$ cat src/rtl/valve_exec_pkg.sv
// Shared definitions for the valve executor: time-unit encodings, per-unit microsecond
// constants, FSM state type and the tick-period helper.
package valve_exec_pkg;

    localparam logic [2:0] TimeUnit1Us   = 3'b000;
    localparam logic [2:0] TimeUnit1Ms   = 3'b001;
    localparam logic [2:0] TimeUnit10Ms  = 3'b010;
    localparam logic [2:0] TimeUnit100Ms = 3'b011;
    localparam logic [2:0] TimeUnit1S    = 3'b100;

    localparam int unsigned Us1Us   = 1;
    localparam int unsigned Us1Ms   = 1_000;
    localparam int unsigned Us10Ms  = 10_000;
    localparam int unsigned Us100Ms = 100_000;
    localparam int unsigned Us1S    = 1_000_000;

    typedef enum logic [1:0] {
        StIdle,
        StCount,
        StManual,
        StHalt
    } state_e;

    // Clock cycles per time unit; reserved encodings fall back to 1 us, never below 1 cycle.
    function automatic int unsigned unit_period(input int unsigned clk_hz,
                                                input logic [2:0] tu);
        longint unsigned us;
        longint unsigned cycles;
        case (tu)
            TimeUnit1Ms:   us = 64'(Us1Ms);
            TimeUnit10Ms:  us = 64'(Us10Ms);
            TimeUnit100Ms: us = 64'(Us100Ms);
            TimeUnit1S:    us = 64'(Us1S);
            default:       us = 64'(Us1Us);
        endcase
        cycles = (64'(clk_hz) * us) / 64'd1_000_000;
        if (cycles == 64'd0) begin
            cycles = 64'd1;
        end
        return cycles[31:0];
    endfunction

endpackage

$ cat src/rtl/valve_exec_unit_tick_gen.sv
// Prescaler producing a one-cycle tick every time-unit period; restart zeroes the phase.
module unit_tick_gen
    import valve_exec_pkg::*;
#(
    parameter int unsigned CLK_HZ = 100_000_000
) (
    input  logic       clk,
    input  logic       rst,
    input  logic       restart,
    input  logic [2:0] time_unit,
    output logic       tick
);

    localparam int unsigned P1Us   = unit_period(CLK_HZ, TimeUnit1Us);
    localparam int unsigned P1Ms   = unit_period(CLK_HZ, TimeUnit1Ms);
    localparam int unsigned P10Ms  = unit_period(CLK_HZ, TimeUnit10Ms);
    localparam int unsigned P100Ms = unit_period(CLK_HZ, TimeUnit100Ms);
    localparam int unsigned P1S    = unit_period(CLK_HZ, TimeUnit1S);

    logic [31:0] period;
    logic [31:0] cnt_q, cnt_d;

    always_comb begin
        case (time_unit)
            TimeUnit1Ms:   period = P1Ms;
            TimeUnit10Ms:  period = P10Ms;
            TimeUnit100Ms: period = P100Ms;
            TimeUnit1S:    period = P1S;
            default:       period = P1Us;
        endcase
    end

    assign tick = (cnt_q == period - 32'd1);

    always_comb begin
        cnt_d = cnt_q + 32'd1;
        if (restart || tick) begin
            cnt_d = '0;
        end
    end

    always_ff @(posedge clk) begin
        if (rst) begin
            cnt_q <= '0;
        end else begin
            cnt_q <= cnt_d;
        end
    end

endmodule

$ cat src/rtl/valve_exec.sv
// Valve instruction executor: SET / DELAY (timed or manual step) / HALT.
// Define VALVE_SAFE_HALT_EN to clear all valves when HALT is entered.
module valve_exec
    import valve_exec_pkg::*;
#(
    parameter int unsigned CLK_HZ = 100_000_000
) (
    input  logic        clk,
    input  logic        rst,
    input  logic        ins_valid,
    input  logic [3:0]  valve,
    input  logic        set_bit,
    input  logic [9:0]  delay,
    input  logic        delay_start,
    input  logic [2:0]  time_unit,
    input  logic        pchalt,
    input  logic        debug,
    input  logic        manual_step,
    output logic [15:0] valve_out,
    output logic        busy,
    output logic        delay_done,
    output logic        halted
);

    state_e      state_q, state_d;
    logic [9:0]  count_q, count_d;
    logic [2:0]  unit_q, unit_d;
    logic [15:0] valve_q, valve_d;
    logic        sync1_q, sync2_q, prev_q;
    logic        step_rise;
    logic        restart;
    logic        tick;

    unit_tick_gen #(
        .CLK_HZ(CLK_HZ)
    ) u_tick (
        .clk      (clk),
        .rst      (rst),
        .restart  (restart),
        .time_unit(unit_q),
        .tick     (tick)
    );

    assign step_rise = sync2_q & ~prev_q;

    always_comb begin
        state_d = state_q;
        count_d = count_q;
        unit_d  = unit_q;
        valve_d = valve_q;
        restart = 1'b0;
        case (state_q)
            StIdle: begin
                if (ins_valid) begin
                    if (pchalt) begin
                        state_d = StHalt;
`ifdef VALVE_SAFE_HALT_EN
                        valve_d = '0;
`endif
                    end else if (delay_start) begin
                        if (debug) begin
                            state_d = StManual;
                        end else begin
                            state_d = StCount;
                            count_d = delay;
                            unit_d  = time_unit;
                            restart = 1'b1;
                        end
                    end else begin
                        valve_d[valve] = set_bit;
                    end
                end
            end
            StCount: begin
                if (count_q == 10'd0) begin
                    state_d = StIdle;
                end else if (tick) begin
                    count_d = count_q - 10'd1;
                end
            end
            // A step edge reuses the zero-count COUNT cycle to emit delay_done.
            StManual: begin
                if (step_rise) begin
                    state_d = StCount;
                    count_d = '0;
                end
            end
            StHalt: begin
                state_d = StHalt;
            end
            default: begin
                state_d = StIdle;
            end
        endcase
    end

    always_comb begin
        busy       = (state_q == StCount) || (state_q == StManual);
        delay_done = (state_q == StCount) && (count_q == 10'd0);
        halted     = (state_q == StHalt);
    end

    assign valve_out = valve_q;

    always_ff @(posedge clk) begin
        if (rst) begin
            state_q <= StIdle;
            count_q <= '0;
            unit_q  <= '0;
            valve_q <= '0;
            sync1_q <= 1'b0;
            sync2_q <= 1'b0;
            prev_q  <= 1'b0;
        end else begin
            state_q <= state_d;
            count_q <= count_d;
            unit_q  <= unit_d;
            valve_q <= valve_d;
            sync1_q <= manual_step;
            sync2_q <= sync1_q;
            prev_q  <= sync2_q;
        end
    end

endmodule

$ cat config.mk
export PLATFORM = asap7
export DESIGN_NAME = valve_exec
export DESIGN_NICKNAME = d
export VERILOG_FILES = /design/src/rtl/valve_exec_pkg.sv /design/src/rtl/valve_exec_unit_tick_gen.sv /design/src/rtl/valve_exec.sv
export SDC_FILE = /design/constraint.sdc
export NUM_CORES = 1
export LEC_CHECK = 0
export BUFFER_PORTS_ARGS = -buffer_cell BUFx2_ASAP7_75t_R
export CORE_ASPECT_RATIO = 2
export CORE_UTILIZATION = 43
export CORNER = TC
export DETAILED_ROUTE_END_ITERATION = 16
export PLACE_DENSITY = 0.73
export RECOVER_POWER = 100
export SYNTH_ARGS = -nofsm -noshare
export SYNTH_HDL_FRONTEND = slang
export SYNTH_SLANG_ARGS = --single-unit
export TNS_END_PERCENT = 100
$ cat constraint.sdc
# times in ps, capacitances in fF
create_clock -name clk -period 650 [get_ports clk]
set_input_delay 0 -clock clk [delete_from_list [all_inputs] [get_ports clk]]
set_output_delay 0 -clock clk [all_outputs]
set_load 3 [all_outputs]
==> summary.md, run 1 <==
| Metric | Value |
|---|---|
| WL/cell | `1.740 µm` |
| Die area | `184.7 µm²` |
| Max_slew headroom | `38.38%` |
| Max-Cap Viols | `0` |
| Endpoints failing hold | `0` |
| Worst r2r path cells | `8` |
| Root buf cell | `BUFx4` |
| Final critical-path share of the clock period | `74.71%` |
| Delay-heaviest family, CP | `simple AND/OR/NAND/NOR gates` |
| Clock Skew | `5.342 ps` |
| Worst-skew pair later-pin latency | `64 ps` |
| DR WL M4 | `61 µm` |
| Netlist Area Pre-Place | `56.76 µm²` |
| TNS Setup | `0 ps` |
| Reg2reg setup slack | `164 ps` |
| TritonCTS Sinks | `66` |
| Layout Area Growth over Synthesis | `19.14%` |
| Core area | `128.2 µm²` |
| Post-DP HPWL | `843 µm` |
| Clock Tree Buf Depth | `2` |
| TritonCTS clock tree | `built` |
| Synth area leaders | `DFFHQNx1 (34%), AND3x1 (7.1%), NAND2x1 (6.9%)` |
| Status | `finished clean` |
| Starting Density | `44.28%` |
| Crit path largest cell delay | `103 ps` |
| Syn Inst Count | `460` |
| Final Max Tran Viols | `0` |
| Hold Path Class | `in -> reg` |
| Worst EP arrival | `544 ps` |
| Clk pin slew, worst setup/hold paths | `26 ps` |
| GRT overflow | `0` |
| Critical R2R Launch | `unit_q[1]$_SDFFE_PP0P_` |
| Max Fclk | `2.059 GHz` |
| Worst Setup Start Kind | `flip-flop` |
| Final #Nets | `564` |
| Most frequent cells in the layout | `BUFx2 (90), DFFHQNx1 (66), AND3x1 (46)` |
| CP endpoint kind | `flip-flop` |
| Post-Synthesis Net Count | `485` |
| RSZ-0062 raised after global routing | `no` |
| #FFs+latches synth | `66` |
| Sequential share of the synthesized area | `33.91%` |
| First-pass GRT wire length | `1865 µm` |
| Total CTS buffers | `9` |
| Leakage | `61.97 nW` |
| Slew @ Worst Pin | `197.2 ps` |
| Yosys Warn Count | `1` |
| Hold Path End | `valve_out[2]$_SDFFE_PP0P_` |
| Share of the synthesized area in the top cell type | `33.91%` |
| Final antenna-violating net count | `0` |
| Pre-antenna DRT Iters | `4` |
| M3 Wirelength | `663 µm` |
| Vias in the first global route | `4318` |
| Ys flop type | `DFFHQNx1` |
| Die Y | `18.25 µm` |
| Share of flip-flops with an asynchronous set or reset | `0%` |
| Critical path class | `reg -> reg` |
| Final min period | `485.6 ps` |
| Layout cell share with drive strength beyond 1 | `37.87%` |
| Antenna diodes | `0` |
| Critical-path cell list | `INVx1, AND3x1, OR4x1, OA21x2, AND5x1, AOI21x1, BUFx2, OA211x2` |
| GR Util All Layers | `7.698%` |
| CP required | `709 ps` |
| Slowest cell on crit path | `DFFHQNx1` |
| Pwr dens | `5105 nW/µm²` |
| Yosys top cell by area | `DFFHQNx1` |
| H-tree levels | `3` |
| Initial DRC Count | `106` |
| Die width | `10.12 µm` |
| WL final | `1152 µm` |
| Hold Path Stages | `4` |
| Critical path depth | `8` |
| Largest net degree at the start of global routing | `33` |
| Placer Congestion | `0.5686` |
| CP bufs+invs | `2` |
| Synth unique cells | `34` |
| Worst vdd ir | `1442 µV` |
| Setup violators final | `0` |
| Register area | `19.25 µm²` |
| # IOs | `44` |
| HP Start | `valve[3]` |
| Routed length on M2 | `382 µm` |
| Multi-input logic area | `33.78 µm²` |
| Worst r2r dst | `u_tick.cnt_q[20]$_SDFF_PP0_` |
| Max Used Layer | `M5` |
| Vias per inst | `6.517` |
| Port bufs | `43` |
| Fill cell count | `651` |
| Total number of vias | `4314` |
| Most common cell after layout, fill and taps aside | `BUFx2` |
| Post-route DRC | `0` |
| CP max FO | `20` |
| Syn_area_per_cell | `0.1234 µm²` |
| Final core occ | `52.76%` |
| Cell Rows | `59` |
how the worst max path moves through the flow:
stage                                           from                     endpoint
after CTS                     unit_q[1]$_SDFFE_PP0P_  u_tick.cnt_q[20]$_SDFF_PP0_
after global routing          unit_q[1]$_SDFFE_PP0P_  u_tick.cnt_q[20]$_SDFF_PP0_
after floorplan           u_tick.cnt_q[4]$_SDFF_PP0_  u_tick.cnt_q[31]$_SDFF_PP0_
after global placement        unit_q[1]$_SDFFE_PP0P_  u_tick.cnt_q[19]$_SDFF_PP0_
after detailed placement      unit_q[1]$_SDFFE_PP0P_  u_tick.cnt_q[19]$_SDFF_PP0_
final                         unit_q[1]$_SDFFE_PP0P_  u_tick.cnt_q[20]$_SDFF_PP0_
power by group:
group / switching (W) / internal (W) / total (W)
Sequential: 0.00000733 / 0.000128 / 0.000135
Combinational: 0.0000421 / 0.0000493 / 0.0000914
Clock: 0.0000480 / 0.0000703 / 0.000118
metal layers:
metal	vias to the layer above	global-route usage (%)
M5	0	2.969
M1	1786	-
M3	159	18.19
M7	-	0
M2	2327	13.88
M4	42	1.730
M6	0	0
tightest hold or removal path: stages:
cell and delay [ps]:
BUFx2 17, OR4x1 34, OAI21x1 14, AND3x1 16
flip-flops by register name, indices dropped and copies added (netlist names):
register and flops:
valve_out 16, sync1_q 1, count_q 10, state_q 2, u_tick.cnt_q 32, unit_q 3, sync2_q 1, prev_q 1
metrics by stage:
| step | instance area, µm² | instances | total power, W | worst slack (ps) | hold WS (ps) |
|---|---|---|---|---|---|
| after global placement | 61.75 | 599 | 0.0002234 | 176.0 | 22.99 |
| after detailed placement | 61.75 | 599 | 0.0002241 | 164.9 | 22.92 |
| after floorplan | 56.76 | 460 | 0.0002141 | 234.9 | 6.046 |
| final | 67.62 | 662 | 0.0003452 | 164.4 | 1.066 |
| after CTS | 67.48 | 660 | 0.0003447 | 157.8 | 0.4699 |
| after global routing | 67.62 | 662 | 0.0003533 | 148.9 | 0.8114 |
cell families after synthesis:
| family | synth area share, % |
|---|---|
| AND/OR/NAND/NOR | 33.55 |
| buffers and inverters | 6.576 |
| XOR/XNOR | 4.238 |
| flip-flops | 33.91 |
| AO/OA/AOI/OAI | 21.73 |
what timing repair did:
action	in CTS	in global routing
gates resized for setup	0	0
endpoints found under the hold margin	33	1
setup buffers	0	0
hold buffers	45	1
layout make-up:
class	count	share of cell area (%)
clock inverters	3	0.3665
inverters	45	2.911
flip-flops and latches	66	28.46
multi-input cells	325	49.96
clock buffers	13	3.256
well taps	118	5.088
repair buffers	92	9.961
synthesized netlist by cell type (all sizes together), types with 3 or more instances:
library cell / n
NOR2: 17
AND5: 7
XNOR2: 7
OR5: 4
AND3: 46
OA211: 28
NOR3: 3
NAND3: 3
AND4: 9
OR3: 26
AO22: 5
OR2: 12
INV: 45
AOI211: 4
OA21: 17
OAI21: 11
XOR2: 8
AOI22: 3
AOI21: 7
DFFHQN: 66
OR4: 11
AO21: 20
AND2: 22
NAND2: 45
AO32: 3
BUF: 24
Power figures use the tool's default switching activity.
==> run 2, diff against run 1 <==
==> constraint.sdc (replaced) <==
# times in ps, capacitances in fF
create_clock -name clk -period 475 [get_ports clk]
set_input_delay 0 -clock clk [delete_from_list [all_inputs] [get_ports clk]]
set_output_delay 0 -clock clk [all_outputs]
set_load 3 [all_outputs]
==> run 2 against run 1 <==
Against the previous run: die area stayed put; clock power is 7% lower; via count is 0.56% higher; sequential cell count stayed put; design area is 0.69% lower; register-to-register slack worse by 130 ps; non-clock buffer count is 5 higher; first-iteration DRC count is 8.5% higher; fmax is 11% higher; power is 22% higher; clock skew is 1.3 ps lower; largest power group unchanged.
==> summary.md, run 2 (same netlist as run 1, synthesis figures left out) <==
| Metric | Value |
|---|---|
| Starting Density | `44.28% (unchanged)` |
| Post-route DRC | `0 (unchanged)` |
| Critical path class | `reg -> reg` |
| Worst r2r dst | `u_tick.cnt_q[31]$_SDFF_PP0_` |
| Post-CTS Repair Setup Buffers | `0 (unchanged)` |
| CP endpoint kind | `flip-flop` |
| Layout Area Growth over Synthesis | `18.31%` |
| Max_slew headroom | `70.12% (+32 points)` |
| Most common cell after layout, fill and taps aside | `BUFx2` |
| Die area | `184.7 µm² (unchanged)` |
| Routed length on M2 | `359 µm (-6.0%)` |
| Clk pin slew, worst setup/hold paths | `26 ps (about the same)` |
| Vias per inst | `6.504 (-0.20%)` |
| Core area | `128.2 µm² (unchanged)` |
| First-pass GRT wire length | `1901 µm (+1.9%)` |
| Slew @ Worst Pin | `95.62 ps (-101.6 ps)` |
| Setup violators final | `0 (unchanged)` |
| Final #Nets | `569 (+0.89%)` |
| WL final | `1152 µm (unchanged)` |
| Die width | `10.12 µm (unchanged)` |
| Status | `finished clean` |
| Worst r2r path cells | `7 (-1)` |
| Top reg by flops | `u_tick.cnt_q` |
| Leakage | `61.01 nW (-1.6%)` |
| Reg2reg setup slack | `37 ps (-127 ps)` |
| Post-DP HPWL | `859.8 µm (+2.0%)` |
| Largest net degree at the start of global routing | `29 (-12%)` |
| GRT overflow | `0 (unchanged)` |
| Cell Rows | `59 (unchanged)` |
| Port bufs | `43 (unchanged)` |
| Vias in the first global route | `4297 (-0.49%)` |
| Worst Setup Start Kind | `flip-flop` |
| CP max FO | `9 (-55%)` |
| Hold Path Stages | `4 (unchanged)` |
| TNS Setup | `0 ps (unchanged)` |
| HP Start | `valve[3]` |
| Total CTS buffers | `9 (unchanged)` |
| Clock Skew | `4.034 ps (-1.309 ps)` |
| Critical R2R Launch | `u_tick.cnt_q[2]$_SDFF_PP0_` |
| Worst-skew pair later-pin latency | `64 ps (about the same)` |
| Hold Path End | `valve_out[2]$_SDFFE_PP0P_` |
| Worst vdd ir | `1772 µV (+23%)` |
| Pwr dens | `6264 nW/µm² (+23%)` |
| Setup crit start | `u_tick.cnt_q[2]$_SDFF_PP0_` |
| H-tree levels | `3 (unchanged)` |
| Most frequent cells in the layout | `BUFx2 (93), DFFHQNx1 (66), AND3x1 (46)` |
| Total number of vias | `4338 (+0.56%)` |
| Pre-antenna DRT Iters | `3 (-1)` |
| Antenna diodes | `0 (unchanged)` |
| Final Max Tran Viols | `0 (unchanged)` |
| Placer Congestion | `0.5696 (+0.18%)` |
| M3 Wirelength | `677 µm (+2.1%)` |
| GR Util All Layers | `7.858% (+0.16 points)` |
| Hold Path Class | `in -> reg` |
| Worst EP arrival | `490 ps (-54 ps)` |
| Final min period | `438.0 ps (-47.57 ps)` |
| Root buf cell | `BUFx4` |
| RSZ-0062 raised after global routing | `no` |
| Final antenna-violating net count | `0 (unchanged)` |
| Clock Tree Buf Depth | `2 (unchanged)` |
| Initial DRC Count | `115 (+8.5%)` |
| Final critical-path share of the clock period | `92.22% (+18 points)` |
| Hold_ws | `1.258 ps (+0.1915 ps)` |
| Endpoints failing hold | `0 (unchanged)` |
| TritonCTS Sinks | `66 (unchanged)` |
| Max FFs per register | `32 (unchanged)` |
| # resized after CTS | `0 (unchanged)` |
| Max Fclk | `2.283 GHz (+11%)` |
| Max-Cap Viols | `0 (unchanged)` |
| WL/cell | `1.727 µm (-0.75%)` |
| CP required | `527 ps (-181 ps)` |
| # IOs | `44 (unchanged)` |
| TritonCTS clock tree | `built` |
| Layout cell share with drive strength beyond 1 | `38.43% (+0.57 points)` |
| Die Y | `18.25 µm (unchanged)` |
| DR WL M4 | `59 µm (-3.3%)` |
==> run 2: how the worst max path moves through the flow <==
stage | slack (ps) | endpoint | depth (start not counted)
detailed placement | 40 | u_tick.cnt_q[31]$_SDFF_PP0_ | 7
finish | 37 | u_tick.cnt_q[31]$_SDFF_PP0_ | 7
global route | 24 | u_tick.cnt_q[31]$_SDFF_PP0_ | 7
global placement | 46 | u_tick.cnt_q[31]$_SDFF_PP0_ | 7
CTS | 36 | u_tick.cnt_q[31]$_SDFF_PP0_ | 7
floorplan | 60 | u_tick.cnt_q[31]$_SDFF_PP0_ | 8
==> run 2: cell type report <==
| class | instances | area, µm² |
|---|---|---|
| Clock buffer | 10 | 1.035 |
| Clock inverter | 6 | 0.4957 |
| Fill cell | 680 | 61.02 |
| Tap cell | 118 | 3.441 |
| Sequential cell | 66 | 19.25 |
| Timing Repair Buffer | 97 | 7.188 |
| Multi-Input combinational cell | 325 | 33.78 |
| Inverter | 45 | 1.968 |
==> run 2: power breakdown <==
| group | internal [W] | total, W | switching (W) |
|---|---|---|---|
| registers | 0.000175 | 0.000185 | 0.00000945 |
| clock network | 0.0000439 | 0.000110 | 0.0000659 |
| logic | 0.0000681 | 0.000126 | 0.0000579 |
==> run 2: timing repair <==
| item | 4_1_cts | 5_1_grt |
|---|---|---|
| hold buffers | 46 | 1 |
| setup endpoints to repair | 0 | 0 |
| hold endpoints to repair | 33 | 1 |
==> run 2: per-layer routing <==
metal	vias to the layer above	share of wire, %	track usage (%)
M7	-	0	0
M6	0	0	0
M5	0	4.8	3.296
M4	50	5.1	2.089
M3	171	59	18.69
M2	2321	31	13.49
M1	1796	-	-
==> run 2: critical path: stages, from the launching register on <==
cell and delay [ps]:
DFFHQNx1 71, OR5x1 69, OR5x1 70, OR3x1 48
OR4x1 67, OR4x1 48, XOR2x2 36, AND2x4 18
==> run 2: metrics by stage <==
stage / area (µm²) / setup WS, ps / std cells / total power [W] / utilization (%)
2_1_floorplan: 56.76 / 59.85 / 460 / 0.0002929 / -
3_3_place_gp: 62.24 / 45.63 / 604 / 0.0003070 / 48.56
3_5_place_dp: 62.24 / 40.45 / 604 / 0.0003077 / 48.56
4_1_cts: 67.13 / 35.66 / 666 / 0.0004212 / 52.37
5_1_grt: 67.16 / 23.56 / 667 / 0.0004336 / 52.39
6_report: 67.16 / 36.95 / 667 / 0.0004206 / 52.39
==> run 3, diff against run 2 <==
--- a/config.mk
+++ b/config.mk
@@ -7,10 +7,10 @@
 export LEC_CHECK = 0
 export BUFFER_PORTS_ARGS = -buffer_cell BUFx2_ASAP7_75t_R
 export CORE_ASPECT_RATIO = 2
-export CORE_UTILIZATION = 43
+export CORE_UTILIZATION = 30
 export CORNER = TC
 export DETAILED_ROUTE_END_ITERATION = 16
-export PLACE_DENSITY = 0.73
+export PLACE_DENSITY = 0.58
 export RECOVER_POWER = 100
 export SYNTH_ARGS = -nofsm -noshare
 export SYNTH_HDL_FRONTEND = slang
==> run 3 against run 2 <==
Against the previous run: sequential power about the same; register-to-register slack better by 17 ps; setup slack better by 17 ps; worst hold slack better by 3.1 ps; non-clock buffer count up 1; critical path type unchanged.
==> summary.md, run 3 (same netlist as run 1, synthesis figures left out) <==
| Metric | Value |
|---|---|
| Status | `finished clean` |
| Post-DP HPWL | `951.6 µm (+11%)` |
| Largest net degree at the start of global routing | `29 (unchanged)` |
| Layout Area Growth over Synthesis | `20.58%` |
| Critical path class | `reg -> reg` |
| Final critical-path share of the clock period | `88.60% (-3.6 points)` |
| Clk pwr share | `31.3% (+5.2 points)` |
| Placed instance area | `63.23 µm² (+1.6%)` |
| Hold_ws | `4.319 ps (+3.062 ps)` |
| Hold Path Class | `in -> reg` |
| Vias per inst | `6.251 (-3.9%)` |
| H-tree levels | `3 (unchanged)` |
| CP required | `528 ps (about the same)` |
| Final min period | `420.8 ps (-17.20 ps)` |
| Final Max Tran Viols | `0 (unchanged)` |
| Clk pin slew, worst setup/hold paths | `22 ps (-4 ps)` |
| Clock Skew | `4.496 ps (+0.4619 ps)` |
| Final #Nets | `570 (+0.18%)` |
| TritonCTS Sinks | `66 (unchanged)` |
| Initial DRC Count | `80 (-30%)` |
| Total CTS buffers | `9 (unchanged)` |
| Placer Congestion | `0.5575 (-2.1%)` |
| Post-route DRC | `0 (unchanged)` |
| Cell Rows | `71 (+20%)` |
| Antenna diodes | `0 (unchanged)` |
| Pwr Total | `0.0004509 W (+7.2%)` |
| Layout cell share with drive strength beyond 1 | `38.55% (+0.11 points)` |
| Sw power | `0.0001281 W (-3.9%)` |
| Max FFs per register | `32 (unchanged)` |
| Endpoints failing hold | `0 (unchanged)` |
| Critical-path cell list | `OR5x1, OR5x1, OR3x1, OR4x1, OR4x1, XOR2x2, AND2x4` |
| Post-CTS Repair Setup Buffers | `0 (unchanged)` |
| Total number of vias | `4326 (-0.28%)` |
| Clock Tree Buf Depth | `2 (unchanged)` |
| Slowest cell on crit path | `DFFHQNx1` |
| First-pass GRT wire length | `2001 µm (+5.3%)` |
| Setup violators final | `0 (unchanged)` |
| WL/cell | `1.799 µm (+4.2%)` |
| Int Pwr | `0.0003228 W (+12%)` |
| Vias in the first global route | `4288 (-0.21%)` |
| Final antenna-violating net count | `0 (unchanged)` |
| Routed length on M2 | `402 µm (+12%)` |
| Worst Setup Start Kind | `flip-flop` |
| CP max FO | `9 (unchanged)` |
| Slew @ Worst Pin | `121.2 ps (+25.61 ps)` |
| Pre-antenna DRT Iters | `4 (+1)` |
| M3 Wirelength | `746 µm (+10%)` |
| TritonCTS clock tree | `built` |
| Final setup margin | `54.15 ps (+17.20 ps)` |
| GR Util All Layers | `6.224% (-1.6 points)` |
| Die width | `11.73 µm (+16%)` |
| Die area | `251.5 µm² (+36%)` |
| Port bufs | `43 (unchanged)` |
| # IOs | `44 (unchanged)` |
| Gate power share | `27.6% (-2.4 points)` |
| Leakage | `62.11 nW (+1.8%)` |
| WL final | `1245 µm (+8.1%)` |
| Worst vdd ir | `2280 µV (+29%)` |
| Pwr dens | `6589 nW/µm² (+5.2%)` |
| Max_slew headroom | `62.12% (-8.0 points)` |
| Most frequent cells in the layout | `BUFx2 (95), DFFHQNx1 (66), AND3x1 (46)` |
| Max Fclk | `2.376 GHz (+4.1%)` |
| TNS Setup | `0 ps (unchanged)` |
| Core area | `185.3 µm² (+45%)` |
| CP endpoint kind | `flip-flop` |
| Cell area after layout | `68.44 µm² (+1.9%)` |
| Sequential Power Share | `41.1% (-2.8 points)` |
| RSZ-0062 raised after global routing | `no` |
| GRT overflow | `0 (unchanged)` |
| Worst-skew pair later-pin latency | `64 ps (about the same)` |
| Worst slack at placement | `53.47 ps (+13.03 ps)` |
| Starting Density | `30.63% (-14 points)` |
| Worst EP arrival | `474 ps (-17 ps)` |
| Max Used Layer | `M5` |
| DR WL M4 | `56 µm (-5.1%)` |
| Max-Cap Viols | `0 (unchanged)` |
| Crit path largest cell delay | `71 ps (about the same)` |
| Root buf cell | `BUFx4` |
| Die Y | `21.45 µm (+18%)` |
| Top reg by flops | `u_tick.cnt_q` |
| Most common cell after layout, fill and taps aside | `BUFx2` |
| Switching part of the total | `28.41% (-3.3 points)` |
-- run 3: stage by stage --
step                utilization (%)  cells
CTS                           36.99    692
detailed placement            34.13    632
global placement              34.13    632
global route                  36.93    692
finish                        36.93    692
floorplan                         -    460
-- run 3: layout make-up --
cell class | instances | area [µm²]
sequential | 66 | 19.25
clock buffer | 14 | 1.954
timing repair buffer | 98 | 7.203
clock inverter | 2 | 0.1458
multi-input combinational | 325 | 33.78
tap | 142 | 4.141
fill | 919 | 116.9
inverter | 45 | 1.968
-- run 3: worst max-delay path: cells and delay by family (launching register included) --
family / cells / cell delay (ps)
flops: 1 / 71
simple gates: 6 / 301
xor+xnor: 1 / 37
-- run 3: layer usage --
metal  global-route usage, %  vias up
M4                     1.459       33
M2                     10.66     2322
M3                     15.25      173
M1                         -     1798
M5                     2.288        0
M6                         0        0
M7                         0        -
-- run 3: worst paths after layout --
| check | end | slack, ps | from | depth (start not counted) |
|---|---|---|---|---|
| worst max-delay path | u_tick.cnt_q[31]$_SDFF_PP0_ | 54 | u_tick.cnt_q[2]$_SDFF_PP0_ | 7 |
| worst min-delay path | state_q[0]$_SDFFE_PP0P_ | 4 | pchalt | 5 |
| worst min register to register | sync2_q$_SDFF_PP0_ | 48 | sync1_q$_SDFF_PP0_ | 1 |
| worst max register to register | u_tick.cnt_q[31]$_SDFF_PP0_ | 54 | u_tick.cnt_q[2]$_SDFF_PP0_ | 7 |
-- run 3: timing repair --
action                    4_1_cts  5_1_grt
hold buffers                   44        0
resized for setup               0        0
hold endpoints to repair       34        0
-- run 3: power by group through the flow --
stage | clock network, W | logic (W) | registers (W)
2_1_floorplan | 0 | 0.000104 | 0.000189
3_3_place_gp | 0 | 0.000116 | 0.000192
3_5_place_dp | 0 | 0.000116 | 0.000192
4_1_cts | 0.000143 | 0.000125 | 0.000185
5_1_grt | 0.000148 | 0.000130 | 0.000186
6_report | 0.000141 | 0.000125 | 0.000185
